**src/rtl/lift_door_ctrl.sv**
```systemverilog
// lift_door_ctrl
// Car door sequencer. After the car stops (arrive) the door is taken
// through OPENING, OPEN (dwell) and CLOSING; the move permit door_closed is
// only granted once the door is fully shut. All timing is counted in slowref
// strobes using a single down-counter with terminal-count compare at zero.
//
// Ports:
//   clk           in   system clock
//   reset         in   asynchronous active-high reset
//   slowref       in   one-clk timing strobe
//   arrive        in   pulse: car stopped at a floor
//   open_req      in   pulse: door-open call while stationary
//   obstruct      in   level: doorway blocked
//   door_closed   out  move permit, high only in CLOSED
//   door_open_led out  high in every state except CLOSED
//   door_done     out  one-cycle pulse when CLOSING completes
//   door_state    out  0=CLOSED 1=OPENING 2=OPEN 3=CLOSING
//   reopen_cnt    out  reopens since last arrive, saturating at 15
//   proto_err     out  sticky: arrive seen outside CLOSED
//
// state   | meaning
// CLOSED  | door shut, car may move
// OPENING | door travelling open
// OPEN    | door fully open, dwell timer running
// CLOSING | door travelling shut, any obstruct/open_req reopens
module lift_door_ctrl #(
    parameter int OPEN_TICKS  = 4,
    parameter int DWELL_TICKS = 16,
    parameter int CLOSE_TICKS = 4,
    parameter int CNT_W       = 5
) (
    input  logic       clk,
    input  logic       reset,
    input  logic       slowref,
    input  logic       arrive,
    input  logic       open_req,
    input  logic       obstruct,
    output logic       door_closed,
    output logic       door_open_led,
    output logic       door_done,
    output logic [1:0] door_state,
    output logic [3:0] reopen_cnt,
    output logic       proto_err
);

    typedef enum logic [1:0] {
        ST_CLOSED  = 2'd0,
        ST_OPENING = 2'd1,
        ST_OPEN    = 2'd2,
        ST_CLOSING = 2'd3
    } state_t;

    localparam logic [CNT_W-1:0] OPEN_LD  = CNT_W'(OPEN_TICKS - 1);
    localparam logic [CNT_W-1:0] DWELL_LD = CNT_W'(DWELL_TICKS - 1);
    localparam logic [CNT_W-1:0] CLOSE_LD = CNT_W'(CLOSE_TICKS - 1);

    state_t           r_state;
    logic [CNT_W-1:0] r_cnt;
    logic             r_door_done;
    logic [3:0]       r_reopen_cnt;
    logic             r_proto_err;

    state_t           w_state_nxt;
    logic [CNT_W-1:0] w_cnt_nxt;
    logic             w_done_nxt;
    logic [3:0]       w_reopen_nxt;
    logic             w_err_nxt;
    logic             w_cnt_zero;
    logic [CNT_W-1:0] w_cnt_dec;

    assign w_cnt_zero = (r_cnt == '0);
    assign w_cnt_dec  = r_cnt - CNT_W'(1);

    always_ff @(posedge clk or posedge reset) begin
        if (reset) begin
            r_state      <= ST_CLOSED;
            r_cnt        <= '0;
            r_door_done  <= 1'b0;
            r_reopen_cnt <= 4'd0;
            r_proto_err  <= 1'b0;
        end else begin
            r_state      <= w_state_nxt;
            r_cnt        <= w_cnt_nxt;
            r_door_done  <= w_done_nxt;
            r_reopen_cnt <= w_reopen_nxt;
            r_proto_err  <= w_err_nxt;
        end
    end

    always_comb begin
        w_state_nxt  = r_state;
        w_cnt_nxt    = r_cnt;
        w_done_nxt   = 1'b0;
        w_reopen_nxt = r_reopen_cnt;
        w_err_nxt    = r_proto_err;

        case (r_state)
            ST_CLOSED: begin
                if (arrive || open_req) begin
                    w_state_nxt = ST_OPENING;
                    w_cnt_nxt   = OPEN_LD;
                end
                if (arrive) begin
                    w_reopen_nxt = 4'd0;
                end
            end
            ST_OPENING: begin
                // obstruct and open_req are irrelevant while already opening
                if (slowref) begin
                    if (w_cnt_zero) begin
                        w_state_nxt = ST_OPEN;
                        w_cnt_nxt   = DWELL_LD;
                    end else begin
                        w_cnt_nxt = w_cnt_dec;
                    end
                end
            end
            ST_OPEN: begin
                // open_req reloads on any cycle; obstruct only on a strobe
                if (open_req) begin
                    w_cnt_nxt = DWELL_LD;
                end else if (slowref) begin
                    if (obstruct) begin
                        w_cnt_nxt = DWELL_LD;
                    end else if (w_cnt_zero) begin
                        w_state_nxt = ST_CLOSING;
                        w_cnt_nxt   = CLOSE_LD;
                    end else begin
                        w_cnt_nxt = w_cnt_dec;
                    end
                end
            end
            ST_CLOSING: begin
                // a reopen beats a same-cycle expiry, so no door_done then
                if (obstruct || open_req) begin
                    w_state_nxt = ST_OPENING;
                    w_cnt_nxt   = OPEN_LD;
                    if (r_reopen_cnt != 4'd15) begin
                        w_reopen_nxt = r_reopen_cnt + 4'd1;
                    end
                end else if (slowref) begin
                    if (w_cnt_zero) begin
                        w_state_nxt = ST_CLOSED;
                        w_done_nxt  = 1'b1;
                    end else begin
                        w_cnt_nxt = w_cnt_dec;
                    end
                end
            end
            default: begin
                w_state_nxt = ST_CLOSED;
                w_cnt_nxt   = '0;
            end
        endcase

        if (arrive && (r_state != ST_CLOSED)) begin
            w_err_nxt = 1'b1;
        end
    end

    assign door_state    = r_state;
    assign door_closed   = (r_state == ST_CLOSED);
    assign door_open_led = (r_state != ST_CLOSED);
    assign door_done     = r_door_done;
    assign reopen_cnt    = r_reopen_cnt;
    assign proto_err     = r_proto_err;

endmodule

```
**config.mk**
```make
export PLATFORM = ihp-sg13g2
export DESIGN_NAME = lift_door_ctrl
export DESIGN_NICKNAME = d
export VERILOG_FILES = /design/src/rtl/lift_door_ctrl.sv
export SDC_FILE = /design/constraint.sdc
export NUM_CORES = 1
export LEC_CHECK = 0
export BUFFER_PORTS_ARGS = -buffer_cell sg13g2_buf_2
export CAP_MARGIN = 20
export CELL_PAD_IN_SITES_DETAIL_PLACEMENT = 0
export CELL_PAD_IN_SITES_GLOBAL_PLACEMENT = 2
export CORE_AREA = 22 22 85 88
export CTS_BUF_LIST = sg13g2_buf_8
export DETAILED_ROUTE_END_ITERATION = 8
export DIE_AREA = 0 0 107 110
export PLACE_DENSITY = 0.88
export SYNTH_ARGS = -nofsm -noshare
export SYNTH_HDL_FRONTEND = slang
export SYNTH_SLANG_ARGS = --single-unit
```
**constraint.sdc**
```tcl
create_clock -name clk -period 3.4 [get_ports clk]
set_input_delay 0 -clock clk [delete_from_list [all_inputs] [get_ports clk]]
set_output_delay 0 -clock clk [all_outputs]
set_load 0.01 [all_outputs]
```
; ---- Yosys cells after proc, flatten, opt, wreduce, memory -nomap -nowiden
; Cells that the tools add are included.
; W data, S select, Z words.
[totals]
out_inout_bits = 10
reg_bits = 13
input_bits = 6
[classes]
n_reduce_logical = 10
n_mux = 30
n_addsub = 2
eq_ne = 18
[ops]
columns = operator, count
row1 = $mux W5, 10
row2 = $mux W2, 10
row3 = $pmux W5 S4, 1
row4 = $ne A2 B2 Y1 const B, 9
row5 = $mux W4, 3
row6 = $ne A3 B3 Y1 const B, 4
row7 = $reduce_and A9 Y1, 1
row8 = $pmux W2 S4, 1
row9 = $pmux W4 S2, 1
row10 = $logic_not A5 Y1, 1
row11 = $reduce_and A5 Y1, 1
row12 = $sub A5 B1 Y5 const B, 1
row13 = $add A4 B1 Y4 const B, 1
row14 = $eq A2 B2 Y1 const B, 2
row15 = $mux W1, 4
row16 = $ne A4 B4 Y1 const B, 1
row17 = $reduce_and A4 Y1, 1
row18 = $reduce_bool A2 Y1, 2
row19 = $eq A2 B1 Y1 const B, 1
row20 = $logic_not A2 Y1, 1
row21 = $logic_or A1 B1 Y1, 2
row22 = $ne A2 B1 Y1 const B, 1
row23 = $logic_and A1 B1 Y1, 1

; ---- Logic depth before layout (Yosys ltp)
; Gate-level depths: netlist of the first run.
[depth]
word_depth = 6
depth_mapped = 7
depth_no_buf = 5

; ---- Least setup slack after synthesis of the first run
; Ideal clock, no wire load.
[synth_timing]
kind = register to register
start = reg r_state[0], in the netlist door_state[0]
end = reg r_cnt[2]
t_arrival_ns = 1.006
t_required_ns = 3.281
setup_time_ns = 0.119
path_stages_with_launch = 8
n_path_buf = 2
slack_ns = 2.275
cell_sequence = dfrbpq_1 > buf_2 > and2_1 > nand2_1 > o21ai_1 > buf_4 > mux2_1 > or2_1
[synth_between]
elab_chain_len = 3
[synth_rtl]
columns = item, line_no
row1 = "start, declared", 57  ; state_t r_state;
row2 = "start signal, assigned", 82  ; r_state <= w_state_nxt;
row3 = "$eq A2 B2 Y1, or another cell as far along", 97  ; case (r_state)
row4 = "$ne A3 B3 Y1 (no source line), or another cell as far along", n/a
row5 = $reduce_and A5 Y1 (no source line), n/a
row6 = "end signal, assigned", 83  ; r_cnt <= w_cnt_nxt;
row7 = "end, declared", 58  ; logic [CNT_W-1:0] r_cnt;
; Several ways; a longest one is shown, not always the timed one.
; A chain may end at the register's enable or synchronous reset.

; ---- Worst setup path in the final report of the first run
; Ends and elaborated chain as after synthesis.

==> impl_metrics.csv, run 1 <==
group,metric,value,unit
status,outcome,"finished, final reports clean",
sta,fin_skew,0.00420,ns
setup_path,r2r_setup_slack,1.97,ns
routing,drc,0,
power_and_ir_drop,p_sw,0.000140,W
setup_path,cp.arrival,1.44,ns
setup_path,path_max_fanout,7,
floorplanning,core-area,4040,µm²
power_and_ir_drop,finalPower,0.000529,W
sta,hold_viol,0,
power_and_ir_drop,clkPwrFrac,19.6,%
finish,layoutNonFillerInstCount,109,
finish,nets,116,
setup_path,crit_type,"flop to flop",
global_routing,antenna_found_initial,0,
synthesis,ys_seq_area_share,47.1,%
finish,n_fill_cell,270,
clock_tree,postCtsSetupRepairBufs,0,
routing,drtAntennaViolNets,0,
routing,first_iter_violations,47,
power_and_ir_drop,p_comb_share,26.6,%
power_and_ir_drop,p_leak,161,nW
global_routing,grt_pass1_vias,707,
placement,portBuffers,15,
finish,diodes,0,
synthesis,avgSynthCellArea,15.0,µm²
placement,gp_congestion,0.474,
routing,via_per_inst,6.18,
clock_tree,cts-root-buf,"buf_8",
synthesis,synth_nets,96,
global_routing,grt_pass1_wl,4200,µm
job,cap_violations,0,
clock_tree,ctsLongestPathBuffers,2,
setup_path,worstSetupEndpoint,"r_cnt[2]",
setup_path,r2r_cells,6,
hold_path,hold_class,"primary input to flop",
routing,dr.pass1.iters,4,
hold_path,min_from,"arrive",
global_routing,grt_max_degree,9,
sta,fmax,700,MHz
power_and_ir_drop,pwr-share-seq,53.8,%
floorplanning,fp-row-count,17,
sta,fin_crit,1.43,ns
sta,tightest_slew,0.318,ns
floorplanning,pin_count,16,
power_and_ir_drop,peakVddDrop,2170,µV
synthesis,syn_area,1350,µm²
clock_tree,path_clk_slew,0.03,ns
setup_path,rr_endpoint,"r_cnt[2]",
placement,dp_hpwl,2040,µm
clock_tree,cts.sinks,13,
clock_tree,post_cts_resized,0,
clock_tree,cts-buffers-inserted,3,
placement,dp_cells,105,
setup_path,startpoint_type,"flop",
sta,rsz0062_at_grt,"no",
clock_tree,insertion_delay,0.13,ns
routing,wl_per_cell,23.3,µm
setup_path,startpoint,"door_state[0]",
sta,fin_setup_tns,0,ns
floorplanning,start_util,33.5,%
sta,slew_violations,0,
floorplanning,die_w,107,µm
floorplanning,die_area,11800,µm²
setup_path,required,3.41,ns
synthesis,synth_cells,90,
floorplanning,die_h,110,µm
synthesis,synth.distinct_cells,22,
global_routing,grt.overflow.total,0,
sta,setup_viol,0,
floorplanning,taps,0,
clock_tree,htree_levels,1,
finish,syn2layout_area_growth,13.8,%
clock_tree,holdBufCountCts,0,
setup_path,r2r_start,"door_state[0]",
synthesis,yosysWarnings,1,
clock_tree,cts_tree,"done",
setup_path,end_kind,"flop",
finish,drive_gt1_share,16.5,%
routing,vias,674,
power_and_ir_drop,switching_share,26.5,%
synthesis,synth_top_flop_cell,"dfrbpq_1",
global_routing,track_usage,3.28,%
sta,relSlewSlack,87.3,%
sta,period_share,42.0,%
finish,utilization,38.1,%
routing,drt_wl_total,2550,µm
power_and_ir_drop,power_density,344,nW/µm²
synthesis,ys_ff_latch,13,
power_and_ir_drop,p_int,0.000389,W
sta,drv_fanout,0,
sequential cells by signal (all words and copies together) (netlist names):
name        flops
r_cnt           5
proto_err       1
door_done       1
reopen_cnt      4
door_state      2
critical path: stages (launching register included):
cell and delay, ns:
dfrbpq_1 0.24, buf_1 0.17, and2_1 0.17, nand2_1 0.11
o21ai_1 0.30, mux2_1 0.23, or2_1 0.10
cell usage in the layout, fill, tap and decap left out:
| master | count |
|---|---|
| buf_2 | 15 |
| o21ai_1 | 14 |
| dfrbpq_1 | 13 |
| nor2_1 | 11 |
| nand2_1 | 7 |
| a21oi_1 | 6 |
| inv_1 | 5 |
| and2_1 | 4 |
| nand3_1 | 4 |
| nand2b_1 | 4 |
| nor2b_1 | 4 |
| a22oi_1 | 4 |
| nor3_1 | 3 |
| buf_8 | 3 |
| buf_1 | 3 |
| mux2_1 | 2 |
| a21o_1 | 2 |
| nor4_1 | 1 |
| a221oi_1 | 1 |
| nand4_1 | 1 |
| nand3b_1 | 1 |
| or2_1 | 1 |
Yosys cell counts, types with 3 or more instances:
master	number	area, µm²
nand2b_1	4	36.3
dfrbpq_1	13	637
nor2b_1	4	36.3
and2_1	4	36.3
a21oi_1	6	54.4
nor3_1	3	27.2
o21ai_1	14	127
inv_1	4	21.8
a22oi_1	4	43.4
nand2_1	7	50.8
nor2_1	11	79.8
nand3_1	4	36.3
through the flow:
stage	area, µm²	hold slack, ns	worst slack (ns)
after global routing	1540	0.0609	1.87
after global placement	1460	0.190	1.98
final	1540	0.0397	1.97
after floorplan	1350	0.0719	2.27
after CTS	1540	0.0394	1.98
after detailed placement	1460	0.178	2.00
power by group through the flow:
stage	Combinational (W)	Sequential, W	Clock (W)
floorplan	0.000107	0.000283	0
global placement	0.000142	0.000286	0
detailed placement	0.000141	0.000287	0
CTS	0.000142	0.000285	0.000105
global route	0.000159	0.000290	0.000110
finish	0.000141	0.000285	0.000104
logic make-up after synthesis:
kind of cell,share of synthesized area [%]
buf+inv,5.09
flops,47.1
simple gates,25.6
mux,2.68
compound gates,19.6
cell type report:
cell class | count | area [µm²] | share of cell area [%]
multi-input cells | 70 | 648 | 42.0
flip-flops and latches | 13 | 637 | 41.3
repair buffers | 18 | 158 | 10.2
clock buffers | 3 | 70.8 | 4.59
inverters | 4 | 21.8 | 1.41
clock inverters | 1 | 5.44 | 0.353
how the worst min path moves through the flow:
| stage | to | slack (ns) | depth (start not counted) |
|---|---|---|---|
| floorplan | reopen_cnt[3] | 0.07 | 1 |
| global placement | reopen_cnt[3] | 0.19 | 2 |
| detailed placement | reopen_cnt[3] | 0.18 | 2 |
| CTS | reopen_cnt[3] | 0.04 | 2 |
| global route | reopen_cnt[3] | 0.06 | 2 |
| finish | reopen_cnt[3] | 0.04 | 2 |
layer usage:
layer | wire (µm) | track usage, %
Metal4 | 58 | 0
Metal5 | 0 | 0
Metal3 | 1080 | 4.90
Metal2 | 1400 | 8.62
Note: power is estimated with default switching activity, not from simulation.
==> inputs of run 2 (changes only) <==
clock period = 1.4 ns   (was 3.4 ns; I/O delays follow)
==> run 2 against run 1 <==
Net effect:
- cell area grew 2.9%
- sequential power grew 140%
- wire length up 5.2%
- register-to-register slack worse by 1.8 ns
- die area is the same
- clock power up 140%
- power grew 150%
- critical path type unchanged
- critical endpoint is now r_cnt[1]
- largest cell class unchanged
- largest power group unchanged
==> impl_metrics.csv, run 2 (same netlist as run 1, synthesis figures left out) <==
group,metric,value,unit
status,outcome,"finished, final reports clean",
clock_tree,cts-buffers-inserted,3,
clock_tree,path_clk_slew,0.03,ns
sta,slew_violations,0,
placement,gp_congestion,0.475,
finish,largest_register_ffs,5,
routing,wl_metal4,28,µm
clock_tree,htree_levels,1,
sta,setup_viol,0,
routing,via_per_inst,5.97,
sta,relSlewSlack,90.2,%
floorplanning,taps,0,
floorplanning,die_area,11800,µm²
global_routing,grt_pass1_vias,712,
clock_tree,cts_tree,"done",
setup_path,path_max_fanout,7,
floorplanning,core-area,4040,µm²
sta,whs,0.0513,ns
sta,hold_viol,0,
finish,nets,122,
routing,vias,687,
finish,final_cell_area,1590,µm²
global_routing,grtUsagemetal3,5.16,%
placement,dpl-instance-area,1500,µm²
hold_path,hold_class,"primary input to flop",
setup_path,required,1.40,ns
clock_tree,cts-root-buf,"buf_8",
clock_tree,cts.sinks,13,
power_and_ir_drop,peakVddDrop,8610,µV
sta,tightest_slew,0.246,ns
floorplanning,fp-row-count,17,
placement,dp_hpwl,2150,µm
global_routing,grtUsagemetal2,8.78,%
sta,fin_setup_tns,0,ns
routing,first_iter_violations,38,
finish,syn2layout_area_growth,17.2,%
clock_tree,holdBufCountCts,0,
floorplanning,die_w,107,µm
setup_path,startpoint_type,"flop",
routing,drt-metal2-wl,1510,µm
routing,metal3_wirelength,1140,µm
global_routing,busiest_layer,"Metal2",
global_routing,grt.overflow.total,0,
finish,final_cell_mix,"buf_2, o21ai_1, dfrbpq_1",
routing,wl_per_cell,23.3,µm
setup_path,crit_type,"flop to flop",
global_routing,antenna_found_initial,0,
routing,drt_wl_total,2680,µm
clock_tree,ctsLongestPathBuffers,2,
finish,utilization,39.2,%
floorplanning,pin_count,16,
global_routing,track_usage,3.39,%
setup_path,cp.arrival,1.28,ns
floorplanning,die_h,110,µm
power_and_ir_drop,finalPower,0.00130,W
finish,diodes,0,
sta,rsz0062_at_grt,"no",
setup_path,r2r_setup_slack,0.13,ns
floorplanning,start_util,33.5,%
sta,drv_fanout,0,
clock_tree,insertion_delay,0.13,ns
power_and_ir_drop,power_density,821,nW/µm²
finish,top_register,"r_cnt",
job,cap_violations,0,
routing,drc,0,
setup_path,end_kind,"flop",
sta,period_share,91.0,%
routing,drtAntennaViolNets,0,
sta,fmax,785,MHz
finish,drive_gt1_share,16.5,%
finish,n_fill_cell,272,
finish,mostFrequentLayoutCell,"buf_2",
routing,dr.pass1.iters,4,
global_routing,grtUsagemetal4,0,%
power_and_ir_drop,p_leak,159,nW
sta,fin_crit,1.27,ns
sta,fin_skew,0.00169,ns
placement,portBuffers,15,
global_routing,grt_max_degree,8,
global_routing,grt_pass1_wl,4280,µm
==> run 2: cell types whose count changed in the layout (fill, tap and decap cells not counted) <==
cell / previous run / this run
and2_1: 4 / 3
and2_2: 0 / 1
buf_1: 3 / 9
==> run 2: path summary, 6_finish.rpt <==
check | from | endpoint | depth (start not counted)
max | door_state[1] | r_cnt[1] | 7
min | arrive | reopen_cnt[3] | 2
max reg2reg | door_state[1] | r_cnt[1] | 7
min reg2reg | proto_err | proto_err | 1
max in group asynchronous | reset | r_cnt[3] | 3
min in group asynchronous | reset | reopen_cnt[2] | 2
==> run 2: repair_timing <==
item                                    in CTS  in global routing
resized for setup                            0                  1
setup buffers                                0                  1
endpoints found under the setup margin       0                  3
==> run 2: per-layer routing <==
| metal | share of wire, % | vias up |
|---|---|---|
| Metal1 | - | 375 |
| Metal2 | 56 | 306 |
| Metal3 | 43 | 6 |
| Metal5 | 0 | - |
| Metal4 | 1.0 | 0 |
==> run 2: area by class of cell <==
class / count / area [µm²] / share of cell area [%]
clock buffers: 3 / 70.8 / 4.46
clock inverters: 1 / 5.44 / 0.343
inverters: 4 / 21.8 / 1.37
multi-input cells: 70 / 650 / 41.0
flip-flops and latches: 13 / 637 / 40.2
repair buffers: 24 / 201 / 12.7
==> run 2: stage by stage <==
step | std cells | setup slack (ns)
after floorplan | 90 | 0.275
after global placement | 110 | 0.117
after detailed placement | 110 | 0.114
after CTS | 114 | 0.101
after global routing | 115 | 0.0393
final | 115 | 0.126
==> run 2: where the power goes <==
group          switching, W  internal, W
combinational      0.000188     0.000168
sequential        0.0000652     0.000629
clock             0.0000921     0.000160
==> run 2: critical path: stages (launching register included) <==
cell and delay [ns]:
dfrbpq_1 0.24, buf_1 0.15, and2_2 0.16, nand2_1 0.10, o21ai_1 0.20, buf_1 0.15
a21o_1 0.09, a22oi_1 0.06
==> inputs of run 3 (changes only) <==
MAX_ROUTING_LAYER = Metal4   (was default)
==> run 3 against run 2 <==
Net effect:
- die area unchanged
- clock skew up 0.00098 ns
- count of clock-buffer cells in the layout unchanged
- worst setup slack worse by 0.0022 ns
- non-clock buffer count unchanged
- utilization unchanged
- wire length up 0.26%
- critical path type unchanged
- critical endpoint unchanged
- largest power group unchanged
- highest routed layer unchanged
==> impl_metrics.csv, run 3 (same netlist as run 1, synthesis figures left out) <==
group,metric,value,unit
power_and_ir_drop,finalPower,0.00130,W
clock_tree,cts-root-buf,"buf_8",
floorplanning,die_w,107,µm
hold_path,hold_class,"primary input to flop",
routing,wl_per_cell,23.3,µm
setup_path,crit_chain,"o21ai_1 -> a221oi_1 -> o21ai_1 -> buf_1 -> a21o_1 -> a22oi_1",
placement,gp_congestion,0.586,
placement,portBuffers,15,
setup_path,path_max_fanout,7,
clock_tree,path_clk_slew,0.03,ns
setup_path,crit_type,"flop to flop",
setup_path,critPathMostFrequentCell,"o21ai_1",
clock_tree,htree_levels,1,
global_routing,grt_pass1_vias,706,
sta,drv_fanout,0,
finish,top_register,"r_cnt",
sta,fin_setup_tns,0,ns
global_routing,grt_max_degree,8,
finish,largest_register_ffs,5,
floorplanning,core-area,4040,µm²
finish,syn2layout_area_growth,17.2,%
floorplanning,taps,0,
setup_path,max_stage_delay,0.27,ns
sta,setup_viol,0,
sta,fin_skew,0.00267,ns
clock_tree,insertion_delay,0.13,ns
sta,relSlewSlack,89.9,%
sta,fin_crit,1.28,ns
setup_path,cp_num_buf_inv,1,
finish,nets,122,
status,outcome,"finished, final reports clean",
clock_tree,cts.sinks,13,
sta,period_share,91.2,%
finish,n_fill_cell,272,
routing,vias,692,
floorplanning,fp-row-count,17,
power_and_ir_drop,power_density,822,nW/µm²
floorplanning,start_util,33.5,%
finish,final_cell_mix,"buf_2, o21ai_1, dfrbpq_1",
sta,setup_slack,0.124,ns
setup_path,required,1.40,ns
job,cap_violations,0,
finish,drive_gt1_share,16.5,%
routing,via_per_inst,6.02,
placement,dp_hpwl,2150,µm
setup_path,crit_family,"compound AO/OA/AOI/OAI gates",
setup_path,startpoint_type,"flop",
clock_tree,cts_tree,"done",
clock_tree,cts-buffers-inserted,3,
global_routing,track_usage,4.68,%
sta,hold_viol,0,
sta,rsz0062_at_grt,"no",
setup_path,crit_slowest_cell,"a221oi_1",
setup_path,end_kind,"flop",
global_routing,grt.overflow.total,0,
power_and_ir_drop,peakVddDrop,8740,µV
routing,dr.pass1.iters,4,
setup_path,cp.arrival,1.28,ns
placement,dp_worst_setup_slack,0.114,ns
global_routing,grt_pass1_wl,4280,µm
floorplanning,die_area,11800,µm²
sta,tightest_slew,0.253,ns
finish,diodes,0,
routing,drt_wl_total,2690,µm
power_and_ir_drop,p_leak,159,nW
routing,drc,0,
clock_tree,holdBufCountCts,0,
global_routing,antenna_found_initial,0,
floorplanning,die_h,110,µm
routing,first_iter_violations,38,
routing,drtAntennaViolNets,0,
floorplanning,pin_count,16,
sta,fmax,784,MHz
finish,mostFrequentLayoutCell,"buf_2",
sta,slew_violations,0,
clock_tree,ctsLongestPathBuffers,2,
-- run 3: worst register-to-register path, stage by stage, from the launching register on --
cell and delay, ns:
dfrbpq_1 0.24, o21ai_1 0.14, a221oi_1 0.27, o21ai_1 0.17
buf_1 0.13, a21o_1 0.11, a22oi_1 0.08
-- run 3: layout make-up --
cell class	instances	area [µm²]	share of cell area (%)
Timing Repair Buffer	24	201	12.7
Sequential cell	13	637	40.2
Multi-Input combinational cell	70	650	41.0
Clock inverter	1	5.44	0.343
Clock buffer	3	70.8	4.46
Inverter	4	21.8	1.37
-- run 3: worst paths after layout --
kind / slack (ns) / cells past startpoint / end / from
max: 0.12 / 6 / r_cnt[1] / door_state[1]
min: 0.05 / 2 / reopen_cnt[3] / arrive
max reg2reg: 0.12 / 6 / r_cnt[1] / door_state[1]
min reg2reg: 0.28 / 1 / proto_err / proto_err
max in group asynchronous: 0.90 / 3 / r_cnt[3] / reset
min in group asynchronous: 0.23 / 2 / reopen_cnt[2] / reset
-- run 3: routing by layer --
metal	vias up	GRT usage (%)	wire length [µm]
Metal4	0	0	19
Metal2	311	8.70	1520
Metal3	6	5.19	1140
Metal5	-	-	0
Metal1	375	-	-
-- run 3: repair_timing --
action                                 4_1_cts  5_1_grt
setup buffers                                0        1
setup endpoints to repair                    0        3
resized for setup                            0        1
endpoints found under the hold margin        0        0
-- run 3: where the power goes --
group	switching, W	internal [W]	total [W]
registers	0.0000652	0.000629	0.000694
clock network	0.0000943	0.000160	0.000255
logic	0.000187	0.000168	0.000355
-- run 3: through the flow --
stage	utilization (%)	hold slack [ns]	std cells	area [µm²]
after floorplan	-	0.0719	90	1350
after global placement	37.1	0.189	110	1500
after detailed placement	37.1	0.183	110	1500
final	39.2	0.0463	115	1590
after global routing	39.2	0.0513	115	1590
after CTS	39.0	0.0438	114	1580
